**src/rtl/apb_sram_pkg.sv**
```systemverilog
// Shared types and constants for the APB3 protocol monitor of the SRAM-APB subsystem.
package apb_sram_pkg;

    typedef enum logic [1:0] {
        IDLE,
        SETUP,
        ACCESS
    } apb_mon_state_e;

    localparam int APB_MON_ERR_W = 6;

    localparam int ERR_MULTI_SEL = 0;
    localparam int ERR_NO_SETUP  = 1;
    localparam int ERR_NO_ACCESS = 2;
    localparam int ERR_UNSTABLE  = 3;
    localparam int ERR_TIMEOUT   = 4;
    localparam int ERR_SLVERR    = 5;

    // Index of the lowest set select bit; 0 when none are set.
    function automatic logic [3:0] lowest_sel(input logic [15:0] sel);
        logic [3:0] idx;
        idx = '0;
        for (int unsigned i = 16; i > 0; i--) begin
            if (sel[i-1]) begin
                idx = 4'(i - 1);
            end
        end
        return idx;
    endfunction

endpackage

```
**src/rtl/apb_protocol_monitor_if.sv**
```systemverilog
// APB3 bus bundle observed by the protocol monitor; master/slave views plus a passive monitor view.
interface apb_protocol_monitor_if #(
    parameter int ADDR_W  = 32,
    parameter int DATA_W  = 32,
    parameter int NUM_SLV = 4
);
    logic [NUM_SLV-1:0] PSEL;
    logic               PENABLE;
    logic               PWRITE;
    logic [ADDR_W-1:0]  PADDR;
    logic [DATA_W-1:0]  PWDATA;
    logic               PREADY;
    logic               PSLVERR;
    logic [DATA_W-1:0]  PRDATA;

    modport master (
        output PSEL, PENABLE, PWRITE, PADDR, PWDATA,
        input  PREADY, PSLVERR, PRDATA
    );

    modport slave (
        input  PSEL, PENABLE, PWRITE, PADDR, PWDATA,
        output PREADY, PSLVERR, PRDATA
    );

    modport monitor (
        input PSEL, PENABLE, PWRITE, PADDR, PWDATA,
        input PREADY, PSLVERR, PRDATA
    );

endinterface

```
**src/rtl/apb_mon_stats.sv**
```systemverilog
// Optional transfer statistics for the APB monitor; only present when APB_MON_STATS_EN is defined.
`ifdef APB_MON_STATS_EN
module apb_mon_stats #(
    parameter int WAIT_W = 9
) (
    input  logic              clk,
    input  logic              rst,
    input  logic              clr,
    input  logic              done,
    input  logic              write,
    input  logic              err,
    input  logic [WAIT_W-1:0] wait_cyc,
    output logic [31:0]       wr_cnt,
    output logic [31:0]       rd_cnt,
    output logic [31:0]       err_cnt,
    output logic [WAIT_W-1:0] max_wait
);

    always_ff @(posedge clk) begin
        if (rst || clr) begin
            wr_cnt   <= '0;
            rd_cnt   <= '0;
            err_cnt  <= '0;
            max_wait <= '0;
        end else if (done) begin
            if (write && (wr_cnt != '1)) begin
                wr_cnt <= wr_cnt + 32'd1;
            end
            if (!write && (rd_cnt != '1)) begin
                rd_cnt <= rd_cnt + 32'd1;
            end
            if (err && (err_cnt != '1)) begin
                err_cnt <= err_cnt + 32'd1;
            end
            if (wait_cyc > max_wait) begin
                max_wait <= wait_cyc;
            end
        end
    end

endmodule
`endif

```
**src/rtl/apb_protocol_monitor.sv**
```systemverilog
// Passive APB3 protocol monitor: sticky violation flags and a one-cycle record per completed transfer.
// Define APB_MON_STATS_EN to add the stat_* counter outputs.
module apb_protocol_monitor
    import apb_sram_pkg::*;
#(
    parameter int ADDR_W      = 32,
    parameter int DATA_W      = 32,
    parameter int NUM_SLV     = 4,
    parameter int TIMEOUT_CYC = 256,
    localparam int SLV_W      = (NUM_SLV > 1) ? $clog2(NUM_SLV) : 1,
    localparam int WAIT_W     = $clog2(TIMEOUT_CYC + 1)
) (
    input  logic                     PCLK,
    input  logic                     PRESET,
    apb_protocol_monitor_if.monitor  bus,
    input  logic                     clr_i,
    output logic [APB_MON_ERR_W-1:0] err_status,
    output logic                     err_pulse,
    output logic                     txn_done,
    output logic                     txn_write,
    output logic [SLV_W-1:0]         txn_slv,
    output logic [ADDR_W-1:0]        txn_addr,
    output logic [DATA_W-1:0]        txn_data,
    output logic                     txn_err,
    output logic [WAIT_W-1:0]        txn_wait
`ifdef APB_MON_STATS_EN
    ,
    output logic [31:0]              stat_wr_cnt,
    output logic [31:0]              stat_rd_cnt,
    output logic [31:0]              stat_err_cnt,
    output logic [WAIT_W-1:0]        stat_max_wait
`endif
);

    apb_mon_state_e state;

    logic [NUM_SLV-1:0] lat_sel;
    logic [ADDR_W-1:0]  lat_addr;
    logic               lat_write;
    logic [DATA_W-1:0]  lat_wdata;
    logic [SLV_W-1:0]   lat_slv;
    logic [WAIT_W-1:0]  wait_cnt;

    logic                     sel_any;
    logic                     go_access;
    logic                     access_cyc;
    logic                     complete;
    logic                     start;
    logic                     unstable;
    logic [APB_MON_ERR_W-1:0] err_new;

    // The state register names the phase of the previous bus cycle, so the
    // first ACCESS cycle is observed while state is still SETUP.
    always_comb begin
        sel_any    = |bus.PSEL;
        go_access  = bus.PENABLE && (bus.PSEL == lat_sel);
        access_cyc = ((state == SETUP) && go_access) || ((state == ACCESS) && sel_any);
        complete   = access_cyc && bus.PREADY;
        start      = sel_any && !bus.PENABLE &&
                     ((state == IDLE) || (state == SETUP) || complete);
        unstable   = (bus.PADDR != lat_addr) || (bus.PWRITE != lat_write) ||
                     (bus.PSEL != lat_sel) || (lat_write && (bus.PWDATA != lat_wdata));
    end

    always_comb begin
        err_new = '0;
        err_new[ERR_MULTI_SEL] = $countones(bus.PSEL) > 1;
        case (state)
            IDLE: begin
                err_new[ERR_NO_SETUP] = bus.PENABLE;
            end
            SETUP: begin
                err_new[ERR_NO_ACCESS] = !go_access;
                err_new[ERR_UNSTABLE]  = unstable;
            end
            ACCESS: begin
                err_new[ERR_UNSTABLE]  = unstable;
            end
            default: begin
                err_new = '0;
            end
        endcase
        err_new[ERR_TIMEOUT] = access_cyc && !bus.PREADY &&
                               (wait_cnt == WAIT_W'(TIMEOUT_CYC - 1));
        err_new[ERR_SLVERR]  = complete && bus.PSLVERR;
    end

    always_ff @(posedge PCLK) begin
        if (PRESET) begin
            state      <= IDLE;
            wait_cnt   <= '0;
            err_status <= '0;
            err_pulse  <= 1'b0;
            txn_done   <= 1'b0;
            txn_write  <= 1'b0;
            txn_slv    <= '0;
            txn_addr   <= '0;
            txn_data   <= '0;
            txn_err    <= 1'b0;
            txn_wait   <= '0;
        end else begin
            err_status <= (clr_i ? '0 : err_status) | err_new;
            err_pulse  <= |err_new;
            txn_done   <= 1'b0;
            if (complete) begin
                txn_done  <= 1'b1;
                txn_write <= lat_write;
                txn_slv   <= lat_slv;
                txn_addr  <= lat_addr;
                txn_data  <= lat_write ? lat_wdata : bus.PRDATA;
                txn_err   <= bus.PSLVERR;
                txn_wait  <= wait_cnt;
                wait_cnt  <= '0;
                state     <= start ? SETUP : IDLE;
            end else if (access_cyc) begin
                state <= ACCESS;
                if (wait_cnt != WAIT_W'(TIMEOUT_CYC)) begin
                    wait_cnt <= wait_cnt + WAIT_W'(1);
                end
            end else if (start) begin
                state    <= SETUP;
                wait_cnt <= '0;
            end else begin
                state    <= IDLE;
                wait_cnt <= '0;
            end
        end
    end

    always_ff @(posedge PCLK) begin
        if (PRESET) begin
            lat_sel   <= '0;
            lat_addr  <= '0;
            lat_write <= 1'b0;
            lat_wdata <= '0;
            lat_slv   <= '0;
        end else if (start) begin
            lat_sel   <= bus.PSEL;
            lat_addr  <= bus.PADDR;
            lat_write <= bus.PWRITE;
            lat_wdata <= bus.PWDATA;
            lat_slv   <= SLV_W'(lowest_sel(16'(bus.PSEL)));
        end
    end

`ifdef APB_MON_STATS_EN
    apb_mon_stats #(
        .WAIT_W (WAIT_W)
    ) u_stats (
        .clk      (PCLK),
        .rst      (PRESET),
        .clr      (clr_i),
        .done     (txn_done),
        .write    (txn_write),
        .err      (txn_err),
        .wait_cyc (txn_wait),
        .wr_cnt   (stat_wr_cnt),
        .rd_cnt   (stat_rd_cnt),
        .err_cnt  (stat_err_cnt),
        .max_wait (stat_max_wait)
    );
`endif

endmodule

```
**src/flat_wrapper.sv**
```systemverilog
// flat-port wrapper written by rule: the top's interface ports become plain ports
module apb_protocol_monitor_flat import apb_sram_pkg::*;
#(
    parameter int ADDR_W      = 32,
    parameter int DATA_W      = 32,
    parameter int NUM_SLV     = 4,
    parameter int TIMEOUT_CYC = 256,
    localparam int SLV_W      = (NUM_SLV > 1) ? $clog2(NUM_SLV) : 1,
    localparam int WAIT_W     = $clog2(TIMEOUT_CYC + 1)
)
  (PCLK, PRESET, clr_i, err_status, err_pulse, txn_done, txn_write, txn_slv, txn_addr, txn_data, txn_err, txn_wait, bus_PSEL, bus_PENABLE, bus_PWRITE, bus_PADDR, bus_PWDATA, bus_PREADY, bus_PSLVERR, bus_PRDATA);
  apb_protocol_monitor_if #(.ADDR_W(ADDR_W), .DATA_W(DATA_W), .NUM_SLV(NUM_SLV)) bus_i ();
  input  logic PCLK;
  input  logic PRESET;
  input  logic clr_i;
  output logic [APB_MON_ERR_W-1:0] err_status;
  output logic err_pulse;
  output logic txn_done;
  output logic txn_write;
  output logic [SLV_W-1:0] txn_slv;
  output logic [ADDR_W-1:0] txn_addr;
  output logic [DATA_W-1:0] txn_data;
  output logic txn_err;
  output logic [WAIT_W-1:0] txn_wait;
  input wire logic [$bits(bus_i.PSEL)-1:0] bus_PSEL;
  input wire logic [$bits(bus_i.PENABLE)-1:0] bus_PENABLE;
  input wire logic [$bits(bus_i.PWRITE)-1:0] bus_PWRITE;
  input wire logic [$bits(bus_i.PADDR)-1:0] bus_PADDR;
  input wire logic [$bits(bus_i.PWDATA)-1:0] bus_PWDATA;
  input wire logic [$bits(bus_i.PREADY)-1:0] bus_PREADY;
  input wire logic [$bits(bus_i.PSLVERR)-1:0] bus_PSLVERR;
  input wire logic [$bits(bus_i.PRDATA)-1:0] bus_PRDATA;
  assign bus_i.PSEL = bus_PSEL;
  assign bus_i.PENABLE = bus_PENABLE;
  assign bus_i.PWRITE = bus_PWRITE;
  assign bus_i.PADDR = bus_PADDR;
  assign bus_i.PWDATA = bus_PWDATA;
  assign bus_i.PREADY = bus_PREADY;
  assign bus_i.PSLVERR = bus_PSLVERR;
  assign bus_i.PRDATA = bus_PRDATA;
  apb_protocol_monitor #(.ADDR_W(ADDR_W), .DATA_W(DATA_W), .NUM_SLV(NUM_SLV), .TIMEOUT_CYC(TIMEOUT_CYC)) u_core (.PCLK(PCLK), .PRESET(PRESET), .bus(bus_i), .clr_i(clr_i), .err_status(err_status), .err_pulse(err_pulse), .txn_done(txn_done), .txn_write(txn_write), .txn_slv(txn_slv), .txn_addr(txn_addr), .txn_data(txn_data), .txn_err(txn_err), .txn_wait(txn_wait));
endmodule
```
**config.mk**
```make
export PLATFORM = asap7
export DESIGN_NAME = apb_protocol_monitor_flat
export DESIGN_NICKNAME = d
export VERILOG_FILES = /design/src/rtl/apb_sram_pkg.sv /design/src/rtl/apb_protocol_monitor_if.sv /design/src/rtl/apb_mon_stats.sv /design/src/rtl/apb_protocol_monitor.sv /design/src/flat_wrapper.sv
export SDC_FILE = /design/constraint.sdc
export NUM_CORES = 1
export LEC_CHECK = 0
export ABC_AREA = 1
export BUFFER_PORTS_ARGS = -buffer_cell BUFx2_ASAP7_75t_R
export CORE_MARGIN = 1
export CORE_UTILIZATION = 52
export CORNER = BC
export CTS_CLUSTER_DIAMETER = 25
export CTS_CLUSTER_SIZE = 40
export DETAILED_ROUTE_END_ITERATION = 12
export GPL_ROUTABILITY_DRIVEN = 0
export GPL_TIMING_DRIVEN = 0
export PLACE_DENSITY = 0.89
export SLEW_MARGIN = 20
export SYNTH_ARGS = -nofsm -noshare
export SYNTH_HDL_FRONTEND = slang
export SYNTH_SLANG_ARGS = --single-unit
```
**constraint.sdc**
```tcl
# times in ps, capacitances in fF
create_clock -name PCLK -period 210 [get_ports PCLK]
set_input_delay 21 -clock PCLK [delete_from_list [all_inputs] [get_ports PCLK]]
set_output_delay 21 -clock PCLK [all_outputs]
set_load 10 [all_outputs]
```
=== After elaboration in Yosys (flattened, before gate mapping) ===
Cells that the tools add are included.

* Register bits: 167
* Input bits: 107
* Output and inout port bits: 85
* Word-level logic and storage cells: 71

* Add/subtract/negate cells: 4
* Magnitude comparators: 1
* Equal/unequal tests: 9
* Mux-type cells: 14
* Bitwise gates (word level): 2
* Reduce and logical (&&, ||, !) cells: 25

{| class="wikitable"
|+ Operators with widths
! cell !! count
|-
| inequality test 32 bit || 2
|-
| adder 32 bit || 1
|-
| > comparator 32 x 2 -> 1 bit, second input constant || 1
|-
| 2-to-1 mux 32 bit || 1
|-
| 2-to-1 mux 2 bit || 6
|-
| logical AND 1 bit || 10
|-
| adder 9 x 1 -> 9 bit, second input constant || 1
|-
| == test 9 x 8 -> 1 bit, second input constant || 1
|-
| inequality test 9 bit, second input constant || 1
|-
| logical OR 1 bit || 6
|-
| 2-to-1 mux 1 bit || 6
|-
| 2-to-1 mux 6 bit || 1
|-
| bitwise OR 6 bit || 1
|-
| OR reduction 3 bit || 2
|-
| OR reduction 6 bit || 1
|-
| adder 1 x 1 -> 2 bit || 2
|-
| == test 4 bit || 1
|-
| inequality test 4 bit || 1
|-
| OR reduction 4 bit || 1
|-
| logical NOT 1 bit || 3
|-
| == test 2 x 1 -> 1 bit, second input constant || 1
|-
| == test 2 bit, second input constant || 1
|-
| logical NOT 2 bit || 1
|-
| OR reduction 2 bit || 1
|-
| 2 further kinds || 2
|}

=== Logic depth before layout (Yosys ltp) ===
* Word-level depth: 10
* Depth in mapped cells: 11
* Mapped depth without buffers: 9

=== Worst setup path after synthesis ===
Ideal clock, no wire load.

* Path kind: register -> register
* From: register u_core.state[1]
* To: register u_core.lat_addr[31]
* Setup time: 14.4 ps
* Arrival time: 199.0 ps
* Required time: 195.6 ps
* Setup slack: -3.4 ps
* Stages on the path, launching flop included: 10
* Path buffers: 1
* Clock period less this slack: 213.4 ps
* Path through: DFFHQNx1 INVx1 NAND2x1 AOI21x1 INVx1 OAI21x1 AOI21x1 BUFx6f OAI21x1 AOI21x1

* Word-level cells in the longest chain between the ends: 6
* Elaborated cells on any way between the ends: 10
* Those cells by class: 2 x eq/ne; 8 x reduce/logical

{| class="wikitable"
|+ Ends and longest elaborated chain
! item !! RTL line !! source
|-
| from (decl) || apb_protocol_monitor.sv:35 || <nowiki>apb_mon_state_e state;</nowiki>
|-
| from (signal assigned) || apb_protocol_monitor.sv:114 || <nowiki>state <= start ? SETUP : IDLE;</nowiki>
|-
| == test 2 x 1 -> 1 bit or == test 2 bit (tied branches) || apb_protocol_monitor.sv:57, apb_protocol_monitor.sv:60 ||
|-
| logical AND 1 bit || apb_protocol_monitor.sv:57 || <nowiki>access_cyc = ((state == SETUP) && go_access) || ((state == ACCESS) && sel_any);</nowiki>
|-
| logical OR 1 bit || apb_protocol_monitor.sv:57 ||
|-
| logical AND 1 bit || apb_protocol_monitor.sv:58 || <nowiki>complete = access_cyc && bus.PREADY;</nowiki>
|-
| logical OR 1 bit * || apb_protocol_monitor.sv:60 || <nowiki>((state == IDLE) || (state == SETUP) || complete);</nowiki>
|-
| logical AND 1 bit * || apb_protocol_monitor.sv:59 || <nowiki>start = sel_any && !bus.PENABLE &&</nowiki>
|-
| to (signal assigned) || apb_protocol_monitor.sv:139 || <nowiki>lat_addr <= bus.PADDR;</nowiki>
|-
| to (decl) || apb_protocol_monitor.sv:38 || <nowiki>logic [ADDR_W-1:0] lat_addr;</nowiki>
|}

Mark *: on every way between the ends. The rest lies on a longest branch, timed or not.
A chain may end at the register's enable or synchronous reset.

=== Worst setup path in the final report ===
* From: register u_core.lat_sel[3]
* To: register u_core.txn_addr[30]

* Word-level cells in the longest chain between the ends: 5

{| class="wikitable"
|+ Ends and longest elaborated chain
! item !! RTL line !! source
|-
| from (decl) || apb_protocol_monitor.sv:37 || <nowiki>logic [NUM_SLV-1:0] lat_sel;</nowiki>
|-
| from (signal assigned) || apb_protocol_monitor.sv:138 || <nowiki>lat_sel <= bus.PSEL;</nowiki>
|-
| == test 4 bit || apb_protocol_monitor.sv:56 || <nowiki>go_access = bus.PENABLE && (bus.PSEL == lat_sel);</nowiki>
|-
| logical AND 1 bit || apb_protocol_monitor.sv:56 ||
|-
| logical AND 1 bit || apb_protocol_monitor.sv:57 ||
|-
| logical OR 1 bit || apb_protocol_monitor.sv:57 ||
|-
| logical AND 1 bit || apb_protocol_monitor.sv:58 ||
|-
| to (signal assigned) || apb_protocol_monitor.sv:109 || <nowiki>txn_addr <= lat_addr;</nowiki>
|-
| to (decl) || apb_protocol_monitor.sv:22 || <nowiki>output logic [ADDR_W-1:0] txn_addr,</nowiki>
|}

Every way passes these cells.

==> out/results.ini <==
[setup_path]
worstPathRequired_ps=259
timing.rr.start=u_core.lat_sel[3]
arrival_ps=270
critPathKind=register to register
crit_fanout=9
cp-startpoint=u_core.lat_sel[3]
start_kind=register
endpoint_kind=register

[route]
vias_per_cell=6.61
wl_per_cell_um=2.09
ant_nets=0
drtPass1Iterations=4
totalWireLength_um=3330
drc=0
drtIter0Drc=186
vias=10500

[yosys]
syn_nets=1090
synth_top_cell_area_share_pct=36.2
yosysSeqAreaShare_pct=36.2
synth-async-reset-ratio_pct=0
synthCells=983
yosysWarnings=1
avgSynthCellArea_um2=0.137
post-synth-top-area-cell=DFFHQNx1
ys_seq_elements=167
syn_area_um2=134
synth_ff_type=DFFHQNx1
yosysUniqueCellTypes=27
ys_top_cells_by_area=DFFHQNx1, NAND3x1, OAI22x1

[cells_and_area]
layout-drive-gt1-share_pct=46.3
num-nets-final=1568
area_growth_pct=35.2
seq_area_um2=48.7
fillers=1013
fin_area_um2=182
final_cells=1592
multiInputGateArea_um2=70.5
num_antenna_cells=0

[worst_hold_path]
min_path_type=input port to register
min_from=bus_PWRITE

[sta]
fin_crit_ps=221
fin_hold_ws_ps=1.97
finalSetupViolCount=147
finalHoldViolations=0
worst_pin_slew_ps=55.7
finClkSkew_ps=10.0
finalMaxSlewViolations=0
setup_slack_ps=-11.4
fmax_mhz=4520
rsz0062_at_grt=true
relSlewSlack_pct=82.6
min_period_over_period_pct=105

[clock_network]
cts_buffers=17
cts_buffer_depth=2
cts_tree=built
insertion_delay_ps=69
ctsHtreeMaxLevel=4
clk_pin_slew_worst_paths_ps=12
clkSinkCount=167
clockRootBuffer=BUFx4

[global_route]
gr-total-overflow=0
grt_pass1_vias=10400
grt_pass1_wl_um=5150
grt_max_degree=17
grt_usage_pct=12.2

[power_and_ir_drop]
pwr-share-comb_pct=19.4
p_leak_nw=121
power_density_nw_per_um2=17200
internal_power_mw=2.28
ir_worst_vdd_mv=6.68
p_clk_share_pct=39.9
sw_frac_of_total_pct=27.1
seqPwrFrac_pct=40.7
p_sw_uw=847

[placement]
io_buffers=187
place_area_um2=151
hpwl_um=2060
placedCellCount=1288
place_ws_ps=-20.5

[status]
run_status=finished, violations left
violations=negative setup slack

[die]
die_y_um=18.1
fp-row-count=59
die_w_um=18.1
ioPinCount=192
initial_utilization_pct=52.6
fp.dieArea_um2=327
core-area_um2=255

[job]
maxCapViolations=0

sequential cells by signal, summed over array words and instances (netlist names), 2 cells and up:
| register | flops |
|---|---|
| u_core.err_status | 6 |
| u_core.lat_addr | 32 |
| u_core.lat_sel | 4 |
| u_core.lat_slv | 2 |
| u_core.lat_wdata | 32 |
| u_core.state | 2 |
| u_core.txn_addr | 32 |
| u_core.txn_data | 32 |
| u_core.txn_slv | 2 |
| u_core.txn_wait | 9 |
| u_core.wait_cnt | 9 |
layout by cell type, fill, tap and decap left out, types with 13 or more instances in the layout:
| cell type | Yosys | routed |
|---|---|---|
| BUFx2 | 32 | 468 |
| INVx1 | 178 | 177 |
| DFFHQNx1 | 167 | 165 |
| NAND2x1 | 79 | 79 |
| AOI21x1 | 78 | 78 |
| OAI21x1 | 78 | 78 |
| OAI22x1 | 76 | 76 |
| NAND3x1 | 74 | 73 |
| XOR2x2 | 62 | 62 |
| NOR2x1 | 41 | 41 |
| OA21x2 | 39 | 39 |
| BUFx12f | 4 | 26 |
| BUFx6f | 22 | 18 |
| BUFx10 | 0 | 16 |
| BUFx3 | 9 | 15 |
| AND3x1 | 13 | 13 |
critical path, cell delays in order (launching register included):
cell and delay, ps:
DFFHQNx1 48, XOR2x2 24, NAND2x1 9, NOR2x1 12, NAND2x1 11, OAI21x1 12, AO21x1 18, BUFx3 18
BUFx12f 19, BUFx12f 17, OAI22x1 8
cell usage after synthesis (2+ instances only):
cell type / number
NAND2x1: 79
OAI22x1: 76
AO21x1: 5
OA21x2: 39
AND3x1: 13
XOR2x2: 62
BUFx2: 32
BUFx6f: 22
XNOR2x2: 10
OR4x1: 2
INVx2: 2
BUFx3: 9
AOI21x1: 78
XNOR2x1: 2
BUFx12f: 4
OAI21x1: 78
NAND3x1: 74
OR2x2: 2
AND2x2: 3
INVx1: 178
DFFHQNx1: 167
NOR2x1: 41
cell families (layout without fill, tap and decap cells):
logic type | after synthesis | after routing | share of synthesized area, %
AO/OA/AOI/OAI | 276 | 276 | 25.1
XOR/XNOR | 74 | 74 | 8.85
buffers and inverters | 247 | 738 | 11.4
AND/OR/NAND/NOR | 219 | 219 | 18.5
flip-flops | 167 | 167 | 36.2
final cells by class:
class	count	share of cell area, %
tap	118	1.89
buffer	67	5.10
timing repair buffer	459	19.6
inverter	180	4.36
multi-input combinational	569	38.8
clock inverter	7	0.554
sequential	167	26.8
clock buffer	25	2.89
stage by stage:
stage / utilization [%] / total power, mW / setup TNS (ps)
5_1_grt: 71.1 / 3.19 / -2186
2_1_floorplan: - / 1.69 / 0
6_report: 71.1 / 3.13 / -1030
3_3_place_gp: 59.3 / 1.79 / -2019
3_5_place_dp: 59.3 / 1.79 / -2118
4_1_cts: 70.2 / 3.12 / -435
power by group through the flow:
stage	combinational [mW]	clock, mW	sequential, mW
global placement	0.473	0	1.31
finish	0.607	1.25	1.28
floorplan	0.379	0	1.31
CTS	0.591	1.25	1.28
detailed placement	0.476	0	1.31
global route	0.628	1.29	1.28
routing by layer:
| metal | vias to the layer above | routed length [um] | GRT usage [%] | part of all wire (%) |
|---|---|---|---|---|
| M1 | 4114 | - | - | - |
| M2 | 5643 | 1130 | 26.0 | 34 |
| M3 | 640 | 1780 | 27.1 | 54 |
| M4 | 119 | 324 | 3.26 | 9.7 |
| M5 | 0 | 88 | 2.49 | 2.6 |
| M6 | 0 | 0 | 0 | 0 |
| M7 | - | 0 | 0 | 0 |
repair_timing:
action                                  4_1_cts  5_1_grt
endpoints found under the setup margin      142      154
gates cloned                                  6        3
hold buffers                                240        9
resized for setup                            37       15
hold endpoints to repair                    112        9
setup buffers                                13        1
pin swaps                                    18       26
worst paths after layout:
check,to,slack (ps),cells after the start
hold reg to reg,u_core.txn_wait[2],34,1
hold / removal,u_core.lat_write,2,5
setup / recovery,u_core.txn_addr[30],-11,10
setup reg to reg,u_core.txn_addr[30],-11,10
(Power assumes the default switching activity.)
